$ cat src/rtl/irq_pkg.sv
// Shared definitions for the interrupt request collector and the interrupt
// controller it feeds.
//   NUM_INT_DEFAULT : default number of interrupt lines
//   addr_w()        : width of the controller's register address port
//   reg_addr_t      : register address vector for the default line count
package irq_pkg;

  localparam int NUM_INT_DEFAULT = 16;

  // One extra address bit so the controller can also address its IER
  // global-enable bit at index NUM_INT.
  function automatic int addr_w(input int n);
    return $clog2(n) + 1;
  endfunction

  typedef logic [addr_w(NUM_INT_DEFAULT)-1:0] reg_addr_t;

endpackage

$ cat src/rtl/irq_request_collector_if.sv
// Signal bundle between the peripheral/CPU side and the IRQ request collector.
//   irq_in         : raw asynchronous interrupt lines (request = rising edge)
//   cpu_reg_access : CPU owns the controller's set/unset flags this cycle
//   overrun_clr    : one-cycle pulse clearing all overrun bits
//   ifr_set_flag   : one-cycle IFR set strobe
//   reg_addr       : line index accompanying the strobe
//   pending        : latched, not-yet-issued requests
//   overrun        : sticky lost-edge flags per line
interface irq_request_collector_if
  import irq_pkg::*;
#(
  parameter int NUM_INT = NUM_INT_DEFAULT
);

  logic [NUM_INT-1:0]         irq_in;
  logic                       cpu_reg_access;
  logic                       overrun_clr;
  logic                       ifr_set_flag;
  logic [addr_w(NUM_INT)-1:0] reg_addr;
  logic [NUM_INT-1:0]         pending;
  logic [NUM_INT-1:0]         overrun;

  // master: the surrounding system driving requests and control
  modport master (
    output irq_in, cpu_reg_access, overrun_clr,
    input  ifr_set_flag, reg_addr, pending, overrun
  );

  // slave: the collector itself
  modport slave (
    input  irq_in, cpu_reg_access, overrun_clr,
    output ifr_set_flag, reg_addr, pending, overrun
  );

endinterface

$ cat src/rtl/rr_arbiter.sv
// Combinational round-robin arbiter.
//   req : request vector
//   ptr : highest-priority index this cycle
//   gnt : one-hot grant
//   idx : encoded granted index
//   vld : a grant was made
// The first set request at or above ptr wins, wrapping modulo NUM_INT.
module rr_arbiter
  import irq_pkg::*;
#(
  parameter  int NUM_INT = NUM_INT_DEFAULT,
  localparam int IDX_W   = $clog2(NUM_INT)
) (
  input  logic [NUM_INT-1:0] req,
  input  logic [IDX_W-1:0]   ptr,
  output logic [NUM_INT-1:0] gnt,
  output logic [IDX_W-1:0]   idx,
  output logic               vld
);

  always_comb begin
    int j;
    gnt = '0;
    idx = '0;
    vld = 1'b0;
    j   = 0;
    for (int k = 0; k < NUM_INT; k++) begin
      // Explicit wrap keeps non-power-of-two line counts correct.
      j = int'(ptr) + k;
      if (j >= NUM_INT) j = j - NUM_INT;
      if (!vld && req[j]) begin
        vld = 1'b1;
        idx = IDX_W'(j);
      end
    end
    if (vld) gnt[idx] = 1'b1;
  end

endmodule

$ cat src/rtl/irq_request_collector.sv
// IRQ request collector: synchronises raw peripheral IRQ lines, detects rising
// edges, latches them as pending and serialises them round-robin into
// single-cycle IFR set strobes. CPU register accesses stall the strobes.
//   clk  : system clock, rising edge
//   rst  : asynchronous active-low reset
//   bus  : collector side of irq_request_collector_if (see interface header)
// SYNC_STAGES must be at least 2.
module irq_request_collector
  import irq_pkg::*;
#(
  parameter int NUM_INT     = NUM_INT_DEFAULT,
  parameter int SYNC_STAGES = 2
) (
  input logic                    clk,
  input logic                    rst,
  irq_request_collector_if.slave bus
);

  localparam int ADDR_SIZE = $clog2(NUM_INT);
  localparam int CNT_W     = $clog2(SYNC_STAGES + 1);

  logic [NUM_INT-1:0]   sync_q [SYNC_STAGES];
  logic [NUM_INT-1:0]   s_q;
  logic [NUM_INT-1:0]   prev;
  logic [NUM_INT-1:0]   armed;
  logic [NUM_INT-1:0]   edge_det;
  logic [CNT_W-1:0]     fill_cnt;
  logic                 filled;

  logic [NUM_INT-1:0]   pending;
  logic [NUM_INT-1:0]   overrun;
  logic [ADDR_SIZE-1:0] rr_ptr;

  logic [NUM_INT-1:0]   grant_oh;
  logic [NUM_INT-1:0]   grant_p0;
  logic [ADDR_SIZE-1:0] grant_idx_p0;
  logic                 arb_vld;
  logic                 vld_p0;

  logic                 vld_p1;
  logic [ADDR_SIZE:0]   addr_p1;

  // ---- stage: synchroniser and edge detect ----
  always_ff @(posedge clk or negedge rst) begin
    if (!rst) begin
      for (int i = 0; i < SYNC_STAGES; i++) sync_q[i] <= '0;
      prev <= '0;
    end else begin
      sync_q[0] <= bus.irq_in;
      for (int i = 1; i < SYNC_STAGES; i++) sync_q[i] <= sync_q[i-1];
      prev <= s_q;
    end
  end

  assign s_q = sync_q[SYNC_STAGES-1];

  // The synchroniser holds reset zeros for SYNC_STAGES cycles after release.
  // A line only becomes eligible for edge detection once a real low level has
  // come through, so a line held high across reset release never requests.
  assign filled = (fill_cnt == CNT_W'(SYNC_STAGES));

  always_ff @(posedge clk or negedge rst) begin
    if (!rst) begin
      fill_cnt <= '0;
      armed    <= '0;
    end else begin
      if (!filled) fill_cnt <= fill_cnt + 1'b1;
      else         armed    <= armed | ~s_q;
    end
  end

  assign edge_det = s_q & ~prev & armed;

  // ---- stage: arbitration over pending requests ----
  rr_arbiter #(
    .NUM_INT (NUM_INT)
  ) u_arb (
    .req (pending),
    .ptr (rr_ptr),
    .gnt (grant_oh),
    .idx (grant_idx_p0),
    .vld (arb_vld)
  );

  assign vld_p0   = arb_vld & ~bus.cpu_reg_access;
  assign grant_p0 = vld_p0 ? grant_oh : '0;

  // A new edge on a line being granted re-sets pending, so the fresh request
  // survives and is not counted as an overrun.
  always_ff @(posedge clk or negedge rst) begin
    if (!rst) begin
      pending <= '0;
      overrun <= '0;
      rr_ptr  <= '0;
    end else begin
      pending <= (pending & ~grant_p0) | edge_det;
      overrun <= (overrun & ~{NUM_INT{bus.overrun_clr}})
               | (edge_det & pending & ~grant_p0);
      if (vld_p0)
        rr_ptr <= (grant_idx_p0 == ADDR_SIZE'(NUM_INT - 1)) ? '0
                                                             : grant_idx_p0 + 1'b1;
    end
  end

  // ---- stage: registered strobe ----
  always_ff @(posedge clk or negedge rst) begin
    if (!rst) begin
      vld_p1  <= 1'b0;
      addr_p1 <= '0;
    end else begin
      vld_p1  <= vld_p0;
      addr_p1 <= vld_p0 ? {1'b0, grant_idx_p0} : '0;
    end
  end

  assign bus.ifr_set_flag = vld_p1;
  assign bus.reg_addr     = addr_p1;
  assign bus.pending      = pending;
  assign bus.overrun      = overrun;

endmodule

$ cat src/flat_wrapper.sv
// flat-port wrapper written by rule: the top's interface ports become plain ports
module irq_request_collector_flat import irq_pkg::*;
#(
  parameter int NUM_INT     = NUM_INT_DEFAULT,
  parameter int SYNC_STAGES = 2
)
  (clk, rst, bus_irq_in, bus_cpu_reg_access, bus_overrun_clr, bus_ifr_set_flag, bus_reg_addr, bus_pending, bus_overrun);
  irq_request_collector_if #(.NUM_INT(NUM_INT)) bus_i ();
  input logic clk;
  input logic rst;
  input wire logic [$bits(bus_i.irq_in)-1:0] bus_irq_in;
  input wire logic [$bits(bus_i.cpu_reg_access)-1:0] bus_cpu_reg_access;
  input wire logic [$bits(bus_i.overrun_clr)-1:0] bus_overrun_clr;
  output wire logic [$bits(bus_i.ifr_set_flag)-1:0] bus_ifr_set_flag;
  output wire logic [$bits(bus_i.reg_addr)-1:0] bus_reg_addr;
  output wire logic [$bits(bus_i.pending)-1:0] bus_pending;
  output wire logic [$bits(bus_i.overrun)-1:0] bus_overrun;
  assign bus_i.irq_in = bus_irq_in;
  assign bus_i.cpu_reg_access = bus_cpu_reg_access;
  assign bus_i.overrun_clr = bus_overrun_clr;
  assign bus_ifr_set_flag = bus_i.ifr_set_flag;
  assign bus_reg_addr = bus_i.reg_addr;
  assign bus_pending = bus_i.pending;
  assign bus_overrun = bus_i.overrun;
  irq_request_collector #(.NUM_INT(NUM_INT), .SYNC_STAGES(SYNC_STAGES)) u_core (.clk(clk), .rst(rst), .bus(bus_i));
endmodule
$ cat config.mk
export PLATFORM = asap7
export DESIGN_NAME = irq_request_collector_flat
export DESIGN_NICKNAME = d
export VERILOG_FILES = /design/src/rtl/irq_pkg.sv /design/src/rtl/irq_request_collector_if.sv /design/src/rtl/rr_arbiter.sv /design/src/rtl/irq_request_collector.sv /design/src/flat_wrapper.sv
export SDC_FILE = /design/constraint.sdc
export NUM_CORES = 1
export LEC_CHECK = 0
export ABC_AREA = 1
export BUFFER_PORTS_ARGS = -buffer_cell BUFx3_ASAP7_75t_R
export CAP_MARGIN = 20
export CORE_ASPECT_RATIO = 1.4
export CORE_UTILIZATION = 51
export CORNER = BC
export CTS_CLUSTER_SIZE = 14
export DETAILED_ROUTE_END_ITERATION = 10
export PLACE_DENSITY = 0.73
export SLEW_MARGIN = 20
export SYNTH_ARGS = -nofsm -noshare
export SYNTH_HDL_FRONTEND = slang
export SYNTH_SLANG_ARGS = --single-unit
$ cat constraint.sdc
# times in ps, capacitances in fF
create_clock -name clk -period 415 [get_ports clk]
set_clock_uncertainty 15 [all_clocks]
set_input_delay 83 -clock clk [delete_from_list [all_inputs] [get_ports clk]]
set_output_delay 83 -clock clk [all_outputs]
set_load 1 [all_outputs]
==> qor.csv, run 1 <==
metric,value,unit
status,"finished, violations left",
failing checks,negative setup slack,
setup violators final,40,
Mean Syn Cell Area,0.1325,µm²
# IOs,58,
first-pass GRT wire length,3.694,mm
TritonCTS clock tree,done,
Synth warnings,1,
Initial Util,51.61,%
Max IR drop VDD,0.008933,V
highest clock rate,2.229,GHz
Tightest Pin Transition,138.0,ps
share of layout cells above drive strength 1,35.35,%
post-synthesis cell area,106.7,µm²
Worst setup EP type,flop,
WL/cell,1.755,µm
gr usage total,10.78,%
"count leader, synth",INVx1,
"Data arrival, critical path",467,ps
Final period util,108.1,%
H-tree depth,3,
cell taking the most area after synthesis,DFFASRHQNx1,
Core ar.,206.7,µm²
fin. max-slew vios,0,
max-capacitance violation count,0,
Synth cell types,35,
die area,271.8,µm²
die width,14.22,µm
RSZ-0062 raised after global routing,true,
Worst-Skew Late Latency,50,ps
crit start category,flop,
P&R area growth vs syn,38.63,%
pin count of the biggest net entering global routing,44,
Power Total,3.983,mW
gr ovfl total,0,
worst setup margin,-33.59,ps
register clock-pin slew on the reported worst setup and hold paths,14,ps
Synth Flop Type,DFFASRHQNx1,
CP Data Required Time,434,ps
dpl ws,-39.26,ps
Finished Layout Cells,1314,
Max-slew headroom,56.89,%
Ant. Diodes,0,
Vias/cell,6.057,
Area contributors post-synth,"DFFASRHQNx1 38%, NAND2x1 9.3%, NOR2x1 8.6%",
vias in the first global route,7645,
"Hold Vio Cnt, Final",0,
PortBufs,56,
Synth top area share,38.03,%
Clock Tree Root,BUFx4,
Die Ht,19.11,µm
Hold Crit Class,in2async,
placed cell count,1257,
Synth top cells by count,"158 x INVx1, 113 x NAND2x1, 107 x DFFASRHQNx1",
Leak Pwr,88.07,nW
Rows,63,
Pwr per Cell Area,26940,nW/µm²
first drt pass iteration count,4,
sequential area share after synthesis,38.03,%
final core utilization,71.55,%
post-route ant nets,0,
Clock Path Buffers,2,
Routed Wire Length,2.306,mm
DRC errors left,0,
Async SR Flop Fraction,100.0,%
# clock sinks,107,
fin nets,1203,
dpl hpwl,1.937,mm
setup TNS,-1058,ps
Crit Path Class,reg2reg,
"flops & latches, synth",107,
Max Fanout on Critical Path,8,
Via Count,7959,
Worst Reg-to-Reg Cells,22,
# hold bufs at CTS,0,
clock period minus worst slack,448.6,ps
RePlAce Congestion,0.5676,
CTS buffer count,9,
Cells after Synth,805,
1st-iter DRT viols,155,
[power breakdown]
group	leakage [nW]	switching, mW	internal (mW)
registers	13.0	0.0575	0.419
logic	72.5	1.76	1.43
clock network	2.63	0.135	0.174
[per-layer routing]
metal	vias up	global-route usage [%]	routed length, µm
M7	-	0	0
M6	0	0	0
M5	0	2.062	54
M4	64	1.135	133
M3	360	27.68	1437
M2	4395	20.27	680
M1	3140	-	-
[metrics by stage]
stage / cell area, µm² / hold WS (ps)
2_1_floorplan: 111.6 / 15.83
3_3_place_gp: 135.3 / 15.90
3_5_place_dp: 135.9 / 16.40
4_1_cts: 145.7 / 11.41
5_1_grt: 147.9 / 10.05
6_report: 147.9 / 12.04
[sequential cells by signal (all words and copies together), names as in the netlist]
| name | cells |
|---|---|
| u_core.armed | 16 |
| u_core.bus.overrun | 16 |
| u_core.bus.pending | 16 |
| u_core.prev | 16 |
| u_core.s_q | 16 |
| u_core.sync_q | 16 |
| u_core.bus.reg_addr | 4 |
| u_core.rr_ptr | 4 |
| u_core.fill_cnt | 2 |
| u_core.bus.ifr_set_flag | 1 |
[cell families (layout without fill, tap and decap cells)]
family,Yosys count,in the layout,synth area share (%)
AOI/OAI and AO/OA,170,170,17.63
xor gates and xnor gates,11,12,1.654
buffers and inverters,182,458,8.488
DFF,107,107,38.03
other,2,108,0.08201
and+or+nand+nor,333,333,34.12
[worst max-delay path, cell delays in order (launching register included)]
cell         delay [ps]
DFFASRHQNx1          46
BUFx6f               21
XNOR2x2              37
BUFx3                18
NAND2x1               9
AND3x1               22
OAI21x1              10
AND2x2               21
BUFx6f               15
NAND3x2              14
NOR3x2               11
NAND3x1              16
NOR3x1               17
NAND3x1              20
NOR2x1               12
NAND2x1              19
NOR2x1               18
INVx2                13
NAND2x2              10
OAI21x1              25
BUFx3                22
OAI21x1               8
NAND2x1               8
[cell type report]
class	count	area, µm²
multi-input combinational	515	61.12
tie	108	4.724
sequential	107	40.56
tap	126	3.674
clock inverter	3	0.4957
timing repair buffer	280	27.35
clock buffer	13	2.552
inverter	162	7.392
fill	998	58.80
[cell usage in the layout, fill, tap and decap left out, types with 3 or more instances in the layout]
cell type and instances:
AND2x2 11, AND3x1 7, AO21x1 35, AOI211x1 3
AOI21x1 39, BUFx10 8, BUFx12f 3, BUFx3 240
BUFx4f 6, BUFx6f 29, DFFASRHQNx1 107, INVx1 149
INVx2 9, NAND2x1 96, NAND2x2 23, NAND3x1 34
NAND3x2 12, NOR2x1 81, NOR2x2 27, NOR3x1 16
NOR3x2 10, OA21x2 14, OAI21x1 75, OR3x1 6
OR4x1 8, TIEHIx1 107, XNOR2x2 3, XOR2x2 8
[worst paths after layout]
path                                           to  slack [ps]               from
max in group asynchronous  u_core.bus.pending[14]         278                rst
setup reg to reg           u_core.bus.overrun[13]         -34   u_core.rr_ptr[0]
setup / recovery           u_core.bus.overrun[13]         -34   u_core.rr_ptr[0]
hold / removal                     u_core.s_q[12]          12                rst
min in group clk                   u_core.s_q[11]          14  u_core.sync_q[27]
hold reg to reg                    u_core.s_q[11]          14  u_core.sync_q[27]
[repair_timing]
action	4_1_cts	5_1_grt
setup buffers	27	12
setup endpoints to repair	40	40
resized for setup	70	20
pin swaps	43	20
gates cloned	2	0
Power figures use the tool's default switching activity.
==> run 2, diff against run 1 <==
- CELL_PAD_IN_SITES_DETAIL_PLACEMENT: default -> 1
- CELL_PAD_IN_SITES_GLOBAL_PLACEMENT: default -> 1
- CORE_UTILIZATION: 51 -> 45
- PLACE_DENSITY: 0.73 -> 0.79
==> run 2 against run 1 <==
The run still ends with negative setup slack unresolved. Wire length increased by 18%. Hold slack improved by 2.5 ps. Total power decreased by 3.6%. Sequential share of layout area increased by 0.74 points. Critical path type unchanged. Largest power group unchanged.
==> qor.csv, run 2 (same netlist as run 1, synthesis figures left out) <==
metric,value,unit
Slowest cell on crit path,DFFASRHQNx1,
die area,303.5,µm²
RePlAce Congestion,0.5759,
RSZ-0062 raised after global routing,true,
1st-iter DRT viols,74,
Hold Crit Start,bus_irq_in[6],
die width,15.01,µm
hold depth,1,
# hold bufs at CTS,0,
# clock sinks,107,
pin count of the biggest net entering global routing,61,
Vias/cell,6.088,
gr usage total,10.69,%
most frequent cells in the layout,"248 x BUFx3, 148 x INVx1, 107 x DFFASRHQNx1, 107 x TIEHIx1, 102 x NAND2x1",
Crit Path Class,reg2reg,
worst hold margin,14.57,ps
# IOs,58,
clock period minus worst slack,454.0,ps
Most common cell on crit path,BUFx6f,
crit start category,flop,
Fillers,1821,
first-pass GRT wire length,4.098,mm
max-capacitance violation count,0,
highest clock rate,2.203,GHz
family with the most delay on the worst path,simple AND/OR/NAND/NOR gates,
fin nets,1200,
Clock Path Buffers,2,
Die Ht,20.22,µm
first drt pass iteration count,4,
Rows,67,
Clock Tree Root,BUFx4,
Max Fanout on Critical Path,8,
setup TNS,-1310,ps
"Hold Vio Cnt, Final",0,
dpl hpwl,2.226,mm
worst setup margin,-38.99,ps
TritonCTS clock tree,done,
Crit Reg-Reg Startpoint,u_core.rr_ptr[0],
Core ar.,234.4,µm²
Worst Hold End,u_core.sync_q[22],
critical-path cell list,BUFx6f > XNOR2x2 > BUFx6f > OAI21x1 > AOI21x1 > OAI21x1 > NAND2x2 > NOR3x2 > NAND3x2 > NOR3x2 > NAND3x1 > NOR3x1 > NAND3x1 > NOR2x1 > NAND2x1 > NOR2x1 > BUFx6f > NOR3x2 > BUFx6f > NAND2x2 > AO21x1 > NAND2x1,
Worst R2R End,u_core.rr_ptr[1],
setup violators final,40,
Max-slew headroom,56.73,%
Leak Pwr,84.18,nW
P&R area growth vs syn,34.98,%
Tightest Pin Transition,138.5,ps
fin. max-slew vios,0,
H-tree depth,3,
Final period util,109.4,%
CTS buffer count,9,
failing checks,negative setup slack,
CP peak stage delay,56,ps
share of layout cells above drive strength 1,33.61,%
"most common cell after layout, fill and taps aside",BUFx3,
CP bufs+invs,4,
Hold Crit Class,in2reg,
Worst setup EP type,flop,
WL/cell,2.071,µm
Pwr per Cell Area,26660,nW/µm²
Routed Wire Length,2.729,mm
Via Count,8024,
Worst-Skew Late Latency,49,ps
"reg-to-reg slack, setup",-39,ps
post-route ant nets,0,
PortBufs,56,
status,"finished, violations left",
gr ovfl total,0,
Initial Util,45.50,%
CP Data Required Time,436,ps
Ant. Diodes,0,
register clock-pin slew on the reported worst setup and hold paths,22,ps
DRC errors left,0,
vias in the first global route,8212,
Worst Reg-to-Reg Cells,22,
Max IR drop VDD,0.008338,V
"Data arrival, critical path",475,ps
[run 2: cell count changes in the layout (fill, tap and decap cells not counted), sizes merged]
cell / before / now
INV: 164 / 163
CKINVDC: 1 / 0
BUF: 293 / 291
[run 2: worst register-to-register path, stage delays in order (launching register included)]
cell         delay [ps]
DFFASRHQNx1          56
BUFx6f               23
XNOR2x2              35
BUFx6f               23
OAI21x1              11
AOI21x1              13
OAI21x1              15
NAND2x2              17
NOR3x2               15
NAND3x2              17
NOR3x2               14
NAND3x1              16
NOR3x1               17
NAND3x1              21
NOR2x1               13
NAND2x1              19
NOR2x1               19
BUFx6f               17
NOR3x2               13
BUFx6f               18
NAND2x2              10
AO21x1               18
NAND2x1               8
[run 2: final cells by class]
type	instances	area (µm²)	share of cell area (%)
clock buffers	14	1.648	1.144
clock inverters	1	0.07290	0.05063
inverters	162	7.363	5.114
multi-input cells	515	59.78	41.52
flip-flops and latches	107	40.56	28.17
well taps	134	3.907	2.714
tie cells	108	4.724	3.281
repair buffers	277	25.92	18.01
[run 2: worst max path at each step]
stage	cells after the start	slack (ps)	endpoint	from
after floorplan	20	-49	u_core.bus.pending[11]	u_core.rr_ptr[1]
after global placement	25	-35	u_core.bus.overrun[2]	u_core.rr_ptr[0]
after detailed placement	22	-41	u_core.bus.overrun[11]	u_core.rr_ptr[0]
after CTS	21	-36	u_core.bus.overrun[11]	u_core.rr_ptr[0]
after global routing	28	-52	u_core.rr_ptr[2]	u_core.rr_ptr[0]
final	22	-39	u_core.rr_ptr[1]	u_core.rr_ptr[0]
[run 2: routing by layer]
metal / part of all wire (%) / GRT usage (%) / routed length [µm]
M6: 0 / 0 / 0
M5: 2.5 / 2.280 / 67
M7: 0 / 0 / 0
M2: 29 / 18.60 / 800
M3: 64 / 28.53 / 1740
M4: 4.4 / 1.116 / 120
[run 2: power by group]
| group | switching [mW] | total [mW] | internal, mW |
|---|---|---|---|
| clock network | 0.118 | 0.215 | 0.0973 |
| registers | 0.0516 | 0.468 | 0.417 |
| logic | 1.78 | 3.16 | 1.38 |
| total | 1.95 | 3.84 | 1.89 |
[run 2: repair_timing]
item                       4_1_cts  5_1_grt
setup buffers                   17       18
resized for setup               31       30
pin swaps                       30       37
cloned                           1        1
setup endpoints to repair       40       41
[run 2: per-stage QoR]
step	std cells	setup WS (ps)	instance area, µm²	utilization [%]	power, mW
floorplan	911	-48.75	111.6	-	2.316
global placement	1266	-35.27	135.4	57.76	3.266
detailed placement	1266	-40.77	135.4	57.76	3.297
CTS	1299	-36.09	140.2	59.80	3.652
global route	1318	-52.24	144.0	61.41	3.961
finish	1318	-38.99	144.0	61.41	3.839
==> run 3, diff against run 2 <==
- REMOVE_ABC_BUFFERS: default -> 1
==> run 3 against run 2 <==
The flow still finishes with violations (negative setup slack). Combinational power rose by 4%. Sequential share of layout area shrank 0.60 points. Sequential power grew 0.9%. Clock power grew 14%. Cell area is 2.2% higher. Critical path depth up 5. Hold slack got worse by 1.8 ps. Critical path type unchanged. Critical endpoint is now u_core.rr_ptr[3]. Highest routed layer unchanged.
==> qor.csv, run 3 (same netlist as run 1, synthesis figures left out) <==
metric,value,unit
status,"finished, violations left",
failing checks,negative setup slack,
first drt pass iteration count,3,
RSZ-0062 raised after global routing,true,
sw power,1.994,mW
TritonCTS clock tree,done,
Clock Path Buffers,2,
gr ovfl total,0,
fin nets,1217,
gr usage total,11.50,%
"reg-to-reg slack, setup",-50,ps
WL/cell,2.204,µm
fin. max-slew vios,0,
share of layout cells above drive strength 1,34.86,%
H-tree depth,3,
"Hold Vio Cnt, Final",0,
Ant. Diodes,0,
Crit Path Class,reg2reg,
# IOs,58,
Worst setup EP type,flop,
"Data arrival, critical path",489,ps
Hold Crit Start,bus_irq_in[3],
hold depth,1,
Leak Pwr,87.68,nW
Multi-input gate area,60.00,µm²
CP Data Required Time,439,ps
Worst Reg-to-Reg Cells,27,
Routed Wire Length,2.945,mm
most frequent cells in the layout,"251 x BUFx3, 149 x INVx1, 107 x DFFASRHQNx1, 107 x TIEHIx1, 101 x NAND2x1",
# clock sinks,107,
Worst-Skew Late Latency,51,ps
die width,15.01,µm
Rows,67,
Max-slew headroom,55.23,%
# hold bufs at CTS,0,
Gate power share,82.1,%
Worst Hold End,u_core.sync_q[19],
post-route ant nets,0,
final core utilization,62.76,%
Via Count,8386,
DRC errors left,0,
Vias/cell,6.277,
clock period minus worst slack,465.0,ps
Pwr per Cell Area,27260,nW/µm²
cell-internal power,2.017,mW
CTS buffer count,9,
P&R area growth vs syn,37.93,%
Worst R2R End,u_core.rr_ptr[3],
Max IR drop VDD,0.007986,V
Seq pwr share,11.8,%
sequential cell area,40.56,µm²
dpl ws,-50.89,ps
Die Ht,20.22,µm
Fillers,1794,
Hold Crit Class,in2reg,
Initial Util,45.50,%
Tightest Pin Transition,143.3,ps
Power Total,4.011,mW
setup violators final,41,
Clk network pwr share,6.1,%
Clock Tree Root,BUFx4,
crit start category,flop,
Max Fanout on Critical Path,6,
first-pass GRT wire length,4.357,mm
Switching Share,49.72,%
die area,303.5,µm²
Core ar.,234.4,µm²
worst hold margin,12.77,ps
PortBufs,56,
register clock-pin slew on the reported worst setup and hold paths,23,ps
"most common cell after layout, fill and taps aside",BUFx3,
1st-iter DRT viols,138,
RePlAce Congestion,0.5712,
Crit Reg-Reg Startpoint,u_core.rr_ptr[1],
Final period util,112.1,%
highest clock rate,2.150,GHz
max-capacitance violation count,0,
worst setup margin,-50.02,ps
vias in the first global route,8344,
dpl hpwl,2.200,mm
pin count of the biggest net entering global routing,74,
[run 3: cell types whose count changed in the layout (fill, tap and decap cells not counted), moves of 2 or more]
cell	before	now
NOR2x2	18	22
BUFx6f	24	36
BUFx12	1	3
NOR2x1	90	86
BUFx3	248	251
BUFx2	2	0
INVx5	0	3
[run 3: how the worst max path moves through the flow]
stage | from | end
after CTS | u_core.rr_ptr[0] | u_core.bus.overrun[11]
after floorplan | u_core.rr_ptr[0] | u_core.bus.pending[11]
after detailed placement | u_core.rr_ptr[0] | u_core.bus.overrun[11]
after global routing | u_core.rr_ptr[0] | u_core.bus.overrun[11]
after global placement | u_core.rr_ptr[0] | u_core.bus.pending[11]
final | u_core.rr_ptr[1] | u_core.rr_ptr[3]
[run 3: area by class of cell]
class | count | share of cell area, %
multi-input combinational | 515 | 40.78
tie | 108 | 3.211
sequential | 107 | 27.57
timing repair buffer | 294 | 19.38
tap | 134 | 2.656
clock buffer | 13 | 1.219
clock inverter | 3 | 0.1883
inverter | 162 | 4.995
[run 3: metrics by stage]
| step | std cells | TNS [ps] | cell area [µm²] |
|---|---|---|---|
| floorplan | 891 | -9508 | 109.4 |
| global placement | 1275 | -1404 | 136.0 |
| detailed placement | 1275 | -1605 | 136.0 |
| CTS | 1326 | -1323 | 144.7 |
| global route | 1336 | -2207 | 147.1 |
| finish | 1336 | -1661 | 147.1 |
[run 3: power by group through the flow]
| stage | Combinational (mW) | Sequential, mW | Clock [mW] |
|---|---|---|---|
| floorplan | 1.72 | 0.532 | 0 |
| finish | 3.29 | 0.472 | 0.246 |
| CTS | 3.18 | 0.467 | 0.247 |
| detailed placement | 2.84 | 0.476 | 0 |
| global placement | 2.81 | 0.474 | 0 |
| global route | 3.40 | 0.475 | 0.257 |
[run 3: repair_timing]
action,CTS,global route
resized for setup,61,23
setup endpoints to repair,41,41
pin swaps,55,23
gates cloned,2,0
setup buffers,34,9
hold endpoints to repair,0,0
[run 3: worst max-delay path: stages, from the launching register on]
cell and delay, ps:
DFFASRHQNx1 56, BUFx3 20, XOR2x2 35, BUFx6f 19
NAND2x1 8, NAND2x1 12, NOR2x1 13, OAI21x1 15
AND2x2 21, INVx2 9, BUFx3 15, NOR2x2 9
NAND2x1 10, NOR2x1 11, NOR2x1 11, NAND2x1 11
NOR2x1 10, NAND2x1 13, BUFx3 16, NOR3x1 11
NAND3x1 14, NOR3x1 17, BUFx6f 18, NAND3x2 13
NAND2x2 18, INVx2 10, AOI21x1 9, NOR2x1 8
[run 3: per-layer routing]
metal | vias to the layer above | share of wire, % | wire [µm] | track usage [%]
M1 | 3173 | - | - | -
M2 | 4782 | 29 | 855 | 20.21
M3 | 357 | 62 | 1830 | 29.61
M4 | 74 | 5.3 | 155 | 1.518
M5 | 0 | 3.5 | 104 | 3.373
M6 | 0 | 0 | 0 | 0
M7 | - | 0 | 0 | 0
